### config.mk
export PLATFORM = asap7
export DESIGN_NAME = sprite_blitter
export DESIGN_NICKNAME = d
export VERILOG_FILES = /design/src/rtl/sprite_blitter_pkg.sv /design/src/rtl/sprite_blitter_counter.sv /design/src/rtl/sprite_blitter.sv
export SDC_FILE = /design/constraint.sdc
export NUM_CORES = 1
export LEC_CHECK = 0
export BUFFER_PORTS_ARGS = -buffer_cell BUFx2_ASAP7_75t_R
export CORE_ASPECT_RATIO = 1.1
export CORE_MARGIN = 1
export CORE_UTILIZATION = 50
export CORNER = BC
export CTS_BUF_LIST = BUFx8_ASAP7_75t_R
export DETAILED_ROUTE_END_ITERATION = 7
export HOLD_SLACK_MARGIN = 8.0
export PLACE_DENSITY = 0.73
export SYNTH_ARGS = -nofsm -noshare
export SYNTH_HDL_FRONTEND = slang
export SYNTH_HIERARCHICAL = 1
export SYNTH_MINIMUM_KEEP_SIZE = 0
export SYNTH_SLANG_ARGS = --single-unit
### constraint.sdc
# times in ps, capacitances in fF
create_clock -name clk_33m -period 310 [get_ports clk_33m]
set_input_delay 31 -clock clk_33m [delete_from_list [all_inputs] [get_ports clk_33m]]
set_output_delay 31 -clock clk_33m [all_outputs]
set_load 1 [all_outputs]
### src/rtl/sprite_blitter_pkg.sv
// Shared types and defaults for the sprite blitter: FSM states, frame size
// defaults, palette width and the pixel gating helper.
package sprite_blitter_pkg;

    typedef enum logic [1:0] {
        IDLE  = 2'd0,
        DRAW  = 2'd1,
        DRAIN = 2'd2
    } blit_state_t;

    localparam int FRAME_W_DEFAULT = 1280;
    localparam int FRAME_H_DEFAULT = 300;
    localparam int PAL_WIDTH       = 3;

    // Clipped or transparent pixels become a no-write (palette 0).
    function automatic logic [PAL_WIDTH-1:0] gate_pixel(
        input logic                 clip,
        input logic [PAL_WIDTH-1:0] data
    );
        return clip ? '0 : data;
    endfunction

endpackage

### src/rtl/sprite_blitter_counter.sv
// Column/row stepping over a sprite with a running ROM address and a
// last-pixel flag; loaded on command acceptance, advanced once per draw cycle.
module blit_counter #(
    parameter int SIZE_WIDTH     = 8,
    parameter int ROM_ADDR_WIDTH = 16
) (
    input  logic                      clk,
    input  logic                      rst,
    input  logic                      i_load,
    input  logic                      i_step,
    input  logic [SIZE_WIDTH-1:0]     i_w,
    input  logic [SIZE_WIDTH-1:0]     i_h,
    input  logic [ROM_ADDR_WIDTH-1:0] i_base,
    output logic [SIZE_WIDTH-1:0]     o_col,
    output logic [SIZE_WIDTH-1:0]     o_row,
    output logic [ROM_ADDR_WIDTH-1:0] o_addr,
    output logic                      o_last
);

    logic [SIZE_WIDTH-1:0]     r_col;
    logic [SIZE_WIDTH-1:0]     r_row;
    logic [SIZE_WIDTH-1:0]     r_w;
    logic [SIZE_WIDTH-1:0]     r_h;
    logic [ROM_ADDR_WIDTH-1:0] r_addr;
    logic                      w_col_end;

    assign w_col_end = (r_col == r_w - SIZE_WIDTH'(1));

    always_ff @(posedge clk) begin
        if (rst) begin
            r_col  <= '0;
            r_row  <= '0;
            r_w    <= '0;
            r_h    <= '0;
            r_addr <= '0;
        end else if (i_load) begin
            r_col  <= '0;
            r_row  <= '0;
            r_w    <= i_w;
            r_h    <= i_h;
            r_addr <= i_base;
        end else if (i_step) begin
            // Sprite is packed row-major, so the address simply runs on.
            r_addr <= r_addr + ROM_ADDR_WIDTH'(1);
            if (w_col_end) begin
                r_col <= '0;
                r_row <= r_row + SIZE_WIDTH'(1);
            end else begin
                r_col <= r_col + SIZE_WIDTH'(1);
            end
        end
    end

    assign o_col  = r_col;
    assign o_row  = r_row;
    assign o_addr = r_addr;
    assign o_last = w_col_end && (r_row == r_h - SIZE_WIDTH'(1));

endmodule

### src/rtl/sprite_blitter.sv
// Sprite blitter: reads a sprite from ROM one pixel per cycle and emits
// clipped frame-buffer pixel writes two cycles after each ROM read.
module sprite_blitter
    import sprite_blitter_pkg::*;
#(
    parameter int COOR_WIDTH     = 12,
    parameter int FRAME_W        = FRAME_W_DEFAULT,
    parameter int FRAME_H        = FRAME_H_DEFAULT,
    parameter int ROM_ADDR_WIDTH = 16,
    parameter int SIZE_WIDTH     = 8
) (
    input  logic                      clk_33m,
    input  logic                      rst,
    input  logic                      frame_start,
    input  logic                      cmd_valid,
    output logic                      cmd_ready,
    input  logic [COOR_WIDTH-1:0]     cmd_x,
    input  logic [COOR_WIDTH-1:0]     cmd_y,
    input  logic [SIZE_WIDTH-1:0]     cmd_w,
    input  logic [SIZE_WIDTH-1:0]     cmd_h,
    input  logic [ROM_ADDR_WIDTH-1:0] cmd_base,
    output logic [ROM_ADDR_WIDTH-1:0] rom_addr,
    input  logic [PAL_WIDTH-1:0]      rom_data,
    output logic [COOR_WIDTH-1:0]     write_x,
    output logic [COOR_WIDTH-1:0]     write_y,
    output logic [PAL_WIDTH-1:0]      write_palette,
    output logic                      busy
);

    localparam int SUM_W = COOR_WIDTH + 1;
    localparam logic [SUM_W-1:0] LP_FRAME_W = SUM_W'(FRAME_W);
    localparam logic [SUM_W-1:0] LP_FRAME_H = SUM_W'(FRAME_H);

    blit_state_t               r_state;
    logic [COOR_WIDTH-1:0]     r_x;
    logic [COOR_WIDTH-1:0]     r_y;
    logic                      r_vld_p0;
    logic [SUM_W-1:0]          r_sx_p0;
    logic [SUM_W-1:0]          r_sy_p0;
    logic                      r_vld_p1;
    logic [COOR_WIDTH-1:0]     r_wx_p1;
    logic [COOR_WIDTH-1:0]     r_wy_p1;
    logic [PAL_WIDTH-1:0]      r_pal_p1;

    logic                      w_cmd_ready;
    logic                      w_start;
    logic                      w_step;
    logic                      w_last;
    logic                      w_clip;
    logic [SIZE_WIDTH-1:0]     w_col;
    logic [SIZE_WIDTH-1:0]     w_row;
    logic [ROM_ADDR_WIDTH-1:0] w_addr;
    logic [SUM_W-1:0]          w_sum_x;
    logic [SUM_W-1:0]          w_sum_y;

    assign w_cmd_ready = (r_state == IDLE) && !frame_start && !rst;
    // Zero-sized commands are consumed here without ever leaving IDLE.
    assign w_start     = cmd_valid && w_cmd_ready && (cmd_w != '0) && (cmd_h != '0);
    assign w_step      = (r_state == DRAW) && !frame_start;

    blit_counter #(
        .SIZE_WIDTH     (SIZE_WIDTH),
        .ROM_ADDR_WIDTH (ROM_ADDR_WIDTH)
    ) u_counter (
        .clk    (clk_33m),
        .rst    (rst),
        .i_load (w_start),
        .i_step (w_step),
        .i_w    (cmd_w),
        .i_h    (cmd_h),
        .i_base (cmd_base),
        .o_col  (w_col),
        .o_row  (w_row),
        .o_addr (w_addr),
        .o_last (w_last)
    );

    always_ff @(posedge clk_33m) begin
        if (rst) begin
            r_state <= IDLE;
        end else if (frame_start) begin
            r_state <= IDLE;
        end else begin
            case (r_state)
                IDLE:    if (w_start) r_state <= DRAW;
                DRAW:    if (w_last)  r_state <= DRAIN;
                DRAIN:   r_state <= IDLE;
                default: r_state <= IDLE;
            endcase
        end
    end

    always_ff @(posedge clk_33m) begin
        if (rst) begin
            r_x <= '0;
            r_y <= '0;
        end else if (w_start) begin
            r_x <= cmd_x;
            r_y <= cmd_y;
        end
    end

    // Sums carry one extra bit so off-frame pixels clip instead of wrapping.
    assign w_sum_x = {1'b0, r_x} + SUM_W'(w_col);
    assign w_sum_y = {1'b0, r_y} + SUM_W'(w_row);

    // p0: coordinates of the ROM read in flight
    always_ff @(posedge clk_33m) begin
        if (rst) begin
            r_vld_p0 <= 1'b0;
        end else begin
            r_vld_p0 <= w_step;
        end
        r_sx_p0 <= w_sum_x;
        r_sy_p0 <= w_sum_y;
    end

    assign w_clip = (r_sx_p0 >= LP_FRAME_W) || (r_sy_p0 >= LP_FRAME_H);

    // p1: registered pixel write, ROM data arrives alongside p0
    always_ff @(posedge clk_33m) begin
        if (rst) begin
            r_vld_p1 <= 1'b0;
            r_pal_p1 <= '0;
            r_wx_p1  <= '0;
            r_wy_p1  <= '0;
        end else if (frame_start) begin
            r_vld_p1 <= 1'b0;
            r_pal_p1 <= '0;
        end else begin
            r_vld_p1 <= r_vld_p0;
            if (r_vld_p0) begin
                r_wx_p1  <= r_sx_p0[COOR_WIDTH-1:0];
                r_wy_p1  <= r_sy_p0[COOR_WIDTH-1:0];
                r_pal_p1 <= gate_pixel(w_clip, rom_data);
            end else begin
                r_pal_p1 <= '0;
            end
        end
    end

    assign cmd_ready     = w_cmd_ready;
    assign rom_addr      = w_addr;
    assign write_x       = r_wx_p1;
    assign write_y       = r_wy_p1;
    assign write_palette = r_pal_p1;
    assign busy          = (r_state != IDLE) || r_vld_p0 || r_vld_p1;

endmodule

# Word-level counts from Yosys, hierarchy flattened

Index checks and enable logic that the tools add are counted.

Register bits after elaboration: 129
Input bits: 63
Output and inout bits: 45
Logic and storage cells: 60

Add/sub/neg operators: 7
Equal/unequal tests: 5
$lt $le $gt $ge: 2
Bitwise logic cells: 2
Muxes and demuxes: 6
Reduce and logical (&&, ||, !) cells: 23

Operators by type and width:

| cell                                                                | number |
|---|---|
| 2-to-1 mux 16 bit                                                   | 2 |
| adder 12 x 8 -> 13 bit                                              | 2 |
| adder 16 x 1 -> 16 bit, second input constant                       | 1 |
| adder 8 x 1 -> 8 bit, second input constant                         | 2 |
| == test 8 bit                                                       | 2 |
| nonzero test 8 bit                                                  | 2 |
| subtractor 8 x 1 -> 8 bit, second input constant                    | 2 |
| greater-or-equal comparator 13 x 11 -> 1 bit, second input constant | 1 |
| greater-or-equal comparator 13 x 9 -> 1 bit, second input constant  | 1 |
| 2-to-1 mux 8 bit                                                    | 1 |
| logical AND 1 bit                                                   | 7 |
| AND reduction 2 bit                                                 | 3 |
| 2-to-1 mux 2 bit                                                    | 2 |
| != test 2 x 1 -> 1 bit, second input constant                       | 2 |
| one-hot mux 2 bit (2 select lines)                                  | 1 |
| nonzero test 2 bit                                                  | 2 |
| OR reduction 2 bit                                                  | 2 |
| OR reduction 4 bit                                                  | 1 |
| logical OR 1 bit                                                    | 3 |
| == test 2 x 1 -> 1 bit, second input constant                       | 1 |
| zero test 1 bit                                                     | 2 |
| zero test 2 bit                                                     | 1 |
| inverter 1 bit                                                      | 2 |

# Logic depth before layout (Yosys ltp)

Gate-level depths: netlist (run 1).

Depth in word-level cells: 8
Mapped depth: 11
Depth with buffers taken out: 9

# Cells and area by module

The synthesis (run 1) kept the hierarchy.

By module, submodules not included:

| module         | cells each | sequential area each (µm²) | times used | area each (µm²) |
|---|---|---|---|---|
| sprite_blitter | 388        | 23.620                     | 1          | 54.063 |
| blit_counter   | 323        | 13.997                     | 1          | 42.122 |

# Worst setup path before layout (run 1)

No wires, ideal clock.

Kind: input-to-reg
Start point: input cmd_h[5]
End point: register u_counter.r_w[4]
Required time: 299.9 ps
Arrival: 243.9 ps
Stages on the path: 10
Setup time: 10.1 ps
Slack: 56.0 ps
Path buffers: 2
Cells stage by stage: OR4x1 -> OR5x1 -> AND3x2 -> NAND2x1 -> BUFx3 -> INVx2 -> INVx1 -> BUFx2 -> NAND2x1 -> OA211x2

Word-level cells in the longest chain between the ends: 2

RTL lines:

| what                   | RTL line                     | text |
|---|---|---|
| start: declaration     | sprite_blitter.sv:20         | `input logic [SIZE_WIDTH-1:0] cmd_h,` |
| nonzero test 8 bit     | sprite_blitter.sv:58         | `assign w_start = cmd_valid && w_cmd_ready && (cmd_w != '0) && (cmd_h != '0);` |
| logical AND 1 bit      | sprite_blitter.sv:58         |  |
| via w_start            | sprite_blitter.sv:46         | `logic w_start;` |
| end signal: assignment | sprite_blitter_counter.sv:39 | `r_w <= i_w;` |
| end: declaration       | sprite_blitter_counter.sv:22 | `logic [SIZE_WIDTH-1:0] r_w;` |

The timed path passes the listed nets, and every way through them passes these cells.
A chain may end at the register's enable or synchronous reset.

# Final worst setup path (run 1)

Start point: register u_counter.r_w[0]
End point: register u_counter.r_row[6], in the netlist u_counter/o_row[6]

Word-level cells in the longest chain between the ends: 3

RTL lines:

| what                          | RTL line                     | text |
|---|---|---|
| subtractor 8 x 1 -> 8 bit     | sprite_blitter_counter.sv:27 | `assign w_col_end = (r_col == r_w - SIZE_WIDTH'(1));` |
| == test 8 bit                 | sprite_blitter_counter.sv:27 |  |
| AND reduction 2 bit (no line) | -                            |  |
| end signal: assignment        | sprite_blitter_counter.sv:47 | `r_row <= r_row + SIZE_WIDTH'(1);` |
| end: declaration              | sprite_blitter_counter.sv:21 | `logic [SIZE_WIDTH-1:0] r_row;` |

No other way between the ends.

==> results of run 1 <==
## per-layer routing
layer / global-route usage / share of wire
M7: 0 / 0
M6: 0 / 0
M5: 0.0301 / 0.034
M4: 0.0327 / 0.089
M3: 0.179 / 0.50
M2: 0.188 / 0.38
## power groups by stage
stage | Clock, mW | Combinational, mW | Sequential [mW]
final | 0.564 | 0.181 | 0.680
after detailed placement | 0 | 0.164 | 0.700
after global placement | 0 | 0.162 | 0.699
after floorplan | 0 | 0.134 | 0.697
after global routing | 0.591 | 0.189 | 0.681
after CTS | 0.570 | 0.182 | 0.681
## worst paths after layout
path / startpoint / to / slack [ps] / cells after the start
setup reg to reg: u_counter/r_w[0]$_SDFFE_PP0P_ / u_counter/o_row[6]$_SDFFE_PP0P_ / 41 / 6
hold reg to reg: r_x[2]$_SDFFE_PP0P_ / r_sx_p0[2]$_DFF_P_ / 46 / 1
setup / recovery: u_counter/r_w[0]$_SDFFE_PP0P_ / u_counter/o_row[6]$_SDFFE_PP0P_ / 41 / 6
hold / removal: frame_start / r_vld_p1$_SDFF_PP0_ / 12 / 3
## flip-flops by register name (all words and copies together), names as in the netlist
register,cells
u_counter/o_addr,16
r_sx_p0,13
r_sy_p0,13
r_x,12
r_y,12
write_x,12
write_y,12
u_counter/o_col,8
u_counter/o_row,8
u_counter/r_h,8
u_counter/r_w,8
write_palette,3
r_state,2
r_vld_p0,1
r_vld_p1,1
## repair_timing
item,4_1_cts,5_1_grt
resized for setup,0,0
endpoints found under the hold margin,55,0
hold buffers,63,0
setup buffers,0,0
## worst max-delay path: stages, from the launching register on
cell and delay [ps]:
DFFHQNx1 52, AND4x1 48, AND5x2 38, NOR3x2 17, AOI211x1 47, AND5x1 37, OA21x2 17
## synthesized netlist by cell type (3+ instances only)
cell type  number
DFFHQNx1      129
INVx1          99
OA211x2        72
NAND2x1        62
XNOR2x2        47
AO21x1         43
AND3x1         27
AND2x2         26
BUFx2          25
OR3x1          19
XOR2x2         18
NOR2x1         16
OR4x1          13
AND4x1         12
OAI21x1        12
OA21x2         11
OR2x2           9
AO22x1          6
AO32x1          6
OR5x1           6
MAJx2           5
AO211x2         4
AO31x2          4
AOI211x1        4
AO221x1         3
AOI21x1         3
BUFx6f          3
INVx2           3
NAND3x1         3
NOR3x1          3
## metrics by stage
step / cell area (µm²) / hold slack, ps / setup WS, ps / utilization
global route: 114 / 10.4 / 35.7 / 0.606
floorplan: 96.2 / 33.6 / 56.0 / -
CTS: 114 / 10.2 / 43.5 / 0.606
global placement: 105 / 45.7 / 46.0 / 0.558
detailed placement: 105 / 45.8 / 40.9 / 0.558
finish: 114 / 11.8 / 41.3 / 0.606
## kinds of logic after synthesis
| logic type | count (synthesis) |
|---|---|
| XOR/XNOR | 65 |
| AO/OA/AOI/OAI | 172 |
| adder cells (fa/ha/maj) | 7 |
| AND/OR/NAND/NOR | 204 |
| flip-flops | 129 |
| buffers and inverters | 134 |
## cell type report
class                   instances  area (µm²)  share of cell area
multi-input cells             448        51.2               0.449
inverters                     102        4.51              0.0394
clock inverters                13        1.05             0.00919
clock buffers                  19        3.32              0.0291
repair buffers                181        13.4               0.117
well taps                     106        3.09              0.0271
flip-flops and latches        129        37.6               0.329
==> flow_summary_export.csv, run 1 <==
group,metric,value,unit
pwr,peakVddDrop,4.48,mV
grt,grt_pass1_vias,6569,
clock_tree,cts-buffers-inserted,17,
status,run_status,"complete, no violations",
drt,wl,1780,µm
synth,ys_ff_latch,129,
placed_design,io_buffers,107,
grt,groute.usage.overall,0.0879,
pwr,switching_share,0.254,
die,die_x,15.2,µm
timing,hold_violations,0,
pwr,p_total,1.43,mW
synth,synth-simple-area-share,0.204,
timing,skew,3.43,ps
synth,synthesis.area,96.2,µm²
drt,drt-initial-drc-count,122,
grt,gr-total-overflow,0,
drt,dr_total_vias,6694,
die,die_h,16.5,µm
synth,synth_fa_ha_area_frac,0.0111,
timing,tightestPinTransition,103,ps
timing,max_freq,3720,MHz
drt,wl_m2,677,µm
timing,setup_viol,0,
drt,wl_m4,159,µm
worst_setup_path,required,349,ps
worst_setup_path,worst_setup_path_start_kind,"flop",
synth,seq_area_frac_synth,0.391,
die,start_util,0.510,
synth,synth_area_leaders,"DFFHQNx1 (39%), OA211x2 (8.7%), XNOR2x2 (7.8%)",
synth,syn-num-nets,776,
cells_and_area,area_growth,18.8,%
die,core-area,189,µm²
synth,yosys_warnings,33,
timing,rsz0062_at_grt,"false",
die,rows,53,
synth,synth_top_area_frac,0.391,
timing,period_needed,269,ps
placed_design,place_inst,903,
clock_tree,clkTransAtPathRegs,13,ps
synth,synth_comb_area_leader,"compound AO/OA/AOI/OAI gates",
worst_setup_path,cp.arrival,307,ps
pwr,pwr_density_cell,12500,mW/mm²
synth,synth-xor-area-share,0.108,
timing,fin_tns_setup,0,ps
clock_tree,cts_tree,"done",
cells_and_area,diodes,0,
drt,wire_per_inst,1.79,µm
worst_hold_path,hp-class,"in2reg",
clock_tree,cts-root-buf,"BUFx8",
drt,firstDrtPassIters,4,
die,dieArea,252,µm²
synth,async_reset_ff_frac,0,
cells_and_area,nets,944,
drt,ant_nets,0,
grt,grt_start_max_net_pins,53,
pwr,p_seq_frac,0.477,
worst_setup_path,path_class,"reg2reg",
placed_design,place_hpwl,1340,µm
timing,relSlewSlack,0.679,
clock_tree,clock_sinks,129,
pwr,p_leak,76.4,nW
synth,syn_inst,711,
synth,synth_compound_area_frac,0.210,
cells_and_area,drive_gt1_frac,0.471,
drt,drcViolationCount,0,
synth,syn_area_per_cell,0.135,µm²
synth,synth.largest_area_cell,"DFFHQNx1",
timing,slew_violations,0,
cells_and_area,mostFrequentLayoutCells,"BUFx2 (170), DFFHQNx1 (129), INVx1 (99), OA211x2 (72), NAND2x1 (62)",
placed_design,finalWeightedCongestion,0.550,
cells_and_area,fillerInstances,932,
die,ios,108,
clock_tree,clk_path_buf_depth,2,
pwr,p_switching,0.362,mW
job,drv_cap,0,
synth,synth_cell_types,42,
pwr,comb_power_share,0.127,
cells_and_area,final_common_cell,"BUFx2",
worst_setup_path,critPathCaptureType,"flop",
cells_and_area,fin_cells,998,
pwr,internal-power,1.06,mW
synth,synthFlopType,"DFFHQNx1",
worst_setup_path,path_max_fanout,7,
pwr,clockPowerShare,0.396,
clock_tree,insertion_delay,48,ps
grt,grt_pass1_wl,2950,µm
drt,m3_length,887,µm
timing,finalCritPeriodShare,0.867,
drt,vias_per_cell,6.71,
clock_tree,htree_levels,4,
Power figures use the tool's default switching activity.
==> run 2, diff against run 1 <==
- CELL_PAD_IN_SITES_DETAIL_PLACEMENT: default -> 0
- CELL_PAD_IN_SITES_GLOBAL_PLACEMENT: default -> 1
- CORE_UTILIZATION: 50 -> 43
- MAX_ROUTING_LAYER: default -> M5
- PLACE_DENSITY: 0.73 -> default
- PLACE_DENSITY_LB_ADDON: default -> 0.1
- clock period: 310 -> 220 ps (I/O delays scaled with it)
==> run 2 against run 1 <==
  * The flow now finishes with violations (setup timing)
  * Hold slack got worse by 1.9 ps
  * Utilization decreased by 3.5 points
  * Die area increased by 14%
  * Clock skew increased by 0.11 ps
  * Flip-flop and latch count unchanged
  * Register-to-register slack got worse by 42 ps
  * Critical endpoint is now u_counter/o_row[2]$_SDFFE_PP0P_
==> flow_summary_export.csv, run 2 (same netlist as run 1, synthesis figures left out) <==
group,metric,value,unit
worst_setup_path,required,259,ps
worst_setup_path,worst_setup_path_start_kind,"flop",
pwr,p_total,2.02,mW
grt,grt_start_max_net_pins,53,
timing,fin_ws,-0.517,ps
worst_setup_path,critPathCaptureType,"flop",
cells_and_area,multiInputGateArea,51.5,µm²
timing,rsz0062_at_grt,"true",
status,violations,"setup timing",
drt,wire_per_inst,1.70,µm
drt,vias_per_cell,6.36,
cells_and_area,final_common_cell,"BUFx2",
placed_design,place_inst,972,
cells_and_area,drive_gt1_frac,0.545,
timing,setup_viol,1,
drt,ant_nets,0,
clock_tree,htree_levels,4,
drt,drcViolationCount,0,
cells_and_area,largest_register_ffs,16,
die,die_x,16.3,µm
die,start_util,0.440,
drt,wl_m2,791,µm
clock_tree,insertion_delay,48,ps
die,core-area,219,µm²
clock_tree,cts_tree,"done",
job,drv_cap,0,
placed_design,finalWeightedCongestion,0.591,
drt,drt-initial-drc-count,109,
cells_and_area,nets,1064,
cells_and_area,postLayoutCellArea,125,µm²
die,rows,57,
drt,firstDrtPassIters,4,
timing,fin_tns_setup,-0.517,ps
cells_and_area,fin_cells,1126,
timing,skew,3.54,ps
drt,wl,1920,µm
die,dieArea,288,µm²
timing,relSlewSlack,0.701,
cells_and_area,mostFrequentLayoutCells,"BUFx2 (225), DFFHQNx1 (127), INVx1 (93), OA211x2 (72), BUFx3 (67)",
grt,gr-total-overflow,0,
status,run_status,"finished with violations",
placed_design,place_area,112,µm²
clock_tree,cts-root-buf,"BUFx8",
timing,period_needed,221,ps
worst_setup_path,cp.arrival,259,ps
drt,highest_layer,"M5",
grt,grt_pass1_wl,3200,µm
timing,hold_violations,0,
timing,max_freq,4530,MHz
drt,dr_total_vias,7161,
pwr,peakVddDrop,5.37,mV
cells_and_area,diodes,0,
pwr,p_leak,88.3,nW
timing,slew_violations,0,
clock_tree,clock_sinks,129,
die,ios,108,
die,die_h,17.7,µm
drt,m3_length,958,µm
worst_setup_path,path_class,"reg2reg",
cells_and_area,layout.area.seq,37.6,µm²
placed_design,io_buffers,107,
pwr,pwr_density_cell,16200,mW/mm²
cells_and_area,area_growth,29.7,%
clock_tree,clk_path_buf_depth,2,
worst_setup_path,path_max_fanout,5,
clock_tree,clkTransAtPathRegs,13,ps
grt,grt_pass1_vias,7130,
timing,finalCritPeriodShare,1.00,
clock_tree,cts-buffers-inserted,17,
timing,tightestPinTransition,95.6,ps
drt,wl_m4,123,µm
placed_design,place_hpwl,1460,µm
placed_design,post-place-ws,-11.3,ps
cells_and_area,fillerInstances,1181,
grt,groute.usage.overall,0.108,
worst_hold_path,hp-class,"in2reg",
==> run 2: area by class of cell <==
class | count | share of cell area
well taps | 114 | 0.0266
repair buffers | 301 | 0.189
inverters | 102 | 0.0372
clock buffers | 17 | 0.0238
clock inverters | 15 | 0.00923
multi-input cells | 448 | 0.413
flip-flops and latches | 129 | 0.302
==> run 2: metrics by stage <==
stage / hold WS [ps] / util
6_report: 9.94 / 0.571
3_3_place_gp: 36.5 / 0.510
5_1_grt: 8.11 / 0.571
4_1_cts: 8.02 / 0.568
3_5_place_dp: 36.7 / 0.510
2_1_floorplan: 24.6 / -
==> run 2: repair_timing <==
item,CTS,global route
endpoints found under the hold margin,56,4
hold buffers,114,4
gates resized for setup,3,3
setup endpoints to repair,8,16
setup buffers,1,3
pin swaps,3,7
==> run 2: power breakdown <==
group,internal [mW],switching (mW),total [mW]
registers,0.930,0.0248,0.955
logic,0.182,0.122,0.305
clock network,0.382,0.377,0.760
total,1.50,0.524,2.02
==> run 2: critical path, stage by stage, from the launching register on <==
cell      delay [ps]
DFFHQNx2          42
AND4x2            35
BUFx3             17
AOI211x1          23
NOR3x2            15
BUFx3             17
AO211x2           22
OR5x1             19
AND3x1            18
==> run 2: routing by layer <==
| layer | up-vias | global-route usage |
|---|---|---|
| M6 | 0 | - |
| M7 | - | - |
| M2 | 3843 | 0.181 |
| M4 | 52 | 0.0275 |
| M3 | 256 | 0.173 |
| M1 | 3010 | - |
| M5 | 0 | 0.0194 |
==> run 2: path summary, 6_finish.rpt <==
kind | start | depth (start not counted) | endpoint | slack, ps
setup reg to reg | u_counter/r_w[0]$_SDFFE_PP0P_ | 8 | u_counter/o_row[2]$_SDFFE_PP0P_ | -0.5
hold reg to reg | r_x[0]$_SDFFE_PP0P_ | 1 | r_sx_p0[0]$_DFF_P_ | 45
hold / removal | cmd_base[10] | 4 | u_counter/o_addr[10]$_SDFFE_PP0P_ | 10
setup / recovery | u_counter/r_w[0]$_SDFFE_PP0P_ | 8 | u_counter/o_row[2]$_SDFFE_PP0P_ | -0.5
==> run 3, diff against run 2 <==
- CORE_UTILIZATION: 43 -> 50
- clock period: 220 -> 280 ps (I/O delays scaled with it)
==> run 3 against run 2 <==
  * The run now ends clean
  * Count of clock-buffer cells in the layout is the same
  * Fmax fell by 11%
  * Routed wire length shrank 6.4%
  * Non-clock buffer count shrank 114
  * Global-route usage is 0.74 points higher
  * Total power decreased by 22%
  * Flip-flop and latch count unchanged
  * Final cell count is 11% lower
  * Register-to-register slack better by 33 ps
==> flow_summary_export.csv, run 3 (same netlist as run 1, synthesis figures left out) <==
group,metric,value,unit
cells_and_area,drive_gt1_frac,0.474,
worst_setup_path,rr_startpoint,"u_counter/r_w[2]$_SDFFE_PP0P_",
worst_setup_path,worst_setup_path_start_kind,"flop",
clock_tree,clkTransAtPathRegs,14,ps
worst_setup_path,cp.arrival,287,ps
grt,gr-total-overflow,0,
timing,period_needed,248,ps
timing,slew_violations,0,
die,start_util,0.510,
placed_design,io_buffers,107,
clock_tree,cts_resized,0,
timing,setup_viol,0,
clock_tree,insertion_delay,48,ps
timing,hold_violations,0,
drt,ant_nets,0,
die,die_h,16.5,µm
worst_hold_path,hp-start,"cmd_h[2]",
cells_and_area,layout.area.seq,37.6,µm²
timing,relSlewSlack,0.691,
clock_tree,hold_buffers,64,
drt,wire_per_inst,1.79,µm
drt,drcViolationCount,0,
clock_tree,cts_tree,"done",
clock_tree,postCtsSetupBuffers,0,
status,run_status,"complete, no violations",
timing,finalCritPeriodShare,0.886,
clock_tree,htree_levels,4,
cells_and_area,mostFrequentLayoutCells,"BUFx2 (171), DFFHQNx1 (129), INVx1 (99), OA211x2 (72), NAND2x1 (62)",
drt,firstDrtPassIters,4,
worst_hold_path,whs_endpoint,"u_counter/r_h[2]$_SDFFE_PP0P_",
cells_and_area,fillerInstances,1017,
worst_hold_path,hold_depth,3,
worst_setup_path,path_class,"reg2reg",
cells_and_area,multiInputGateArea,51.2,µm²
timing,skew,5.02,ps
cells_and_area,postLayoutCellArea,115,µm²
grt,grt_pass1_wl,2970,µm
worst_setup_path,r2r_setup_slack,32,ps
timing,tightestPinTransition,99.0,ps
clock_tree,cts-buffers-inserted,17,
grt,grt_pass1_vias,6619,
placed_design,place_hpwl,1360,µm
clock_tree,clock_sinks,129,
die,dieArea,252,µm²
grt,groute.usage.overall,0.115,
cells_and_area,largest_register_ffs,16,
die,rows,53,
worst_setup_path,required,320,ps
placed_design,finalWeightedCongestion,0.593,
job,drv_cap,0,
pwr,p_leak,77.1,nW
placed_design,place_area,106,µm²
worst_hold_path,hp-class,"in2reg",
clock_tree,clk_path_buf_depth,2,
cells_and_area,nets,950,
timing,rsz0062_at_grt,"false",
pwr,peakVddDrop,5.38,mV
cells_and_area,area_growth,19.5,%
worst_setup_path,critPathCaptureType,"flop",
grt,grt_start_max_net_pins,53,
drt,dr_total_vias,6681,
timing,max_freq,4030,MHz
worst_setup_path,path_max_fanout,7,
drt,drt-initial-drc-count,132,
drt,wl,1800,µm
cells_and_area,final_common_cell,"BUFx2",
die,ios,108,
clock_tree,cts-root-buf,"BUFx8",
worst_setup_path,timing.rr.end,"u_counter/o_row[3]$_SDFFE_PP0P_",
worst_setup_path,rr_worst_depth,7,
timing,fin_tns_setup,0,ps
die,core-area,189,µm²
drt,vias_per_cell,6.65,
pwr,pwr_density_cell,13700,mW/mm²
cells_and_area,diodes,0,
die,die_x,15.2,µm
==> run 3: cell count changes in the layout (fill, tap and decap cells not counted), moves of 2 or more <==
cell | previous run | this run
BUFx2 | 225 | 171
BUFx3 | 67 | 14
BUFx6f | 8 | 2
INVx1 | 93 | 99
INVx3 | 8 | 2
INVx2 | 11 | 6
AND2x2 | 24 | 26
AND2x4 | 2 | 0
AO21x1 | 41 | 43
AO21x2 | 2 | 0
DFFHQNx1 | 127 | 129
DFFHQNx2 | 2 | 0
INVx6 | 1 | 3
==> run 3: per-layer routing <==
layer	global-route usage	vias up	wire (µm)
M4	0.0281	63	133
M7	-	-	0
M5	0.0260	0	53
M1	-	2782	-
M3	0.190	289	919
M2	0.185	3547	689
M6	-	0	0
==> run 3: where the power goes <==
part | internal, mW | leakage, nW | switching [mW]
registers | 0.730 | 21.2 | 0.0216
clock network | 0.308 | 3.61 | 0.314
logic | 0.117 | 52.3 | 0.0857
==> run 3: worst max-delay path by stage <==
stage / startpoint / to / slack (ps) / cells past startpoint
after global placement: u_counter/r_w[2]$_SDFFE_PP0P_ / u_counter/o_row[3]$_SDFFE_PP0P_ / 33 / 7
after global routing: u_counter/r_w[2]$_SDFFE_PP0P_ / u_counter/o_row[2]$_SDFFE_PP0P_ / 23 / 7
final: u_counter/r_w[2]$_SDFFE_PP0P_ / u_counter/o_row[3]$_SDFFE_PP0P_ / 32 / 7
after CTS: u_counter/r_w[2]$_SDFFE_PP0P_ / u_counter/o_row[3]$_SDFFE_PP0P_ / 34 / 7
after detailed placement: u_counter/r_w[2]$_SDFFE_PP0P_ / u_counter/o_row[2]$_SDFFE_PP0P_ / 27 / 7
after floorplan: cmd_h[5] / u_counter/r_w[4]$_SDFFE_PP0P_ / 29 / 10
==> run 3: stage by stage <==
stage / utilization / setup WS [ps] / hold slack (ps) / cells / total power [mW]
2_1_floorplan: - / 29.0 / 30.6 / 711 / 0.920
3_3_place_gp: 0.561 / 32.9 / 42.4 / 908 / 0.955
3_5_place_dp: 0.561 / 27.1 / 42.6 / 908 / 0.958
4_1_cts: 0.610 / 33.6 / 8.87 / 1004 / 1.58
5_1_grt: 0.610 / 22.7 / 8.76 / 1004 / 1.61
6_report: 0.610 / 32.1 / 10.6 / 1004 / 1.58
==> run 3: area by class of cell <==
type	instances	area share
timing repair buffer	187	0.122
multi-input combinational	448	0.446
clock inverter	15	0.0136
clock buffer	17	0.0259
tap	106	0.0269
sequential	129	0.327
inverter	102	0.0392
==> run 3: worst max-delay path, stage by stage, from the launching register on <==
cell	delay (ps)
DFFHQNx1	49
AND4x1	47
AND5x2	38
NOR3x2	17
AOI211x1	29
BUFx3	24
AO31x2	17
AND3x1	17
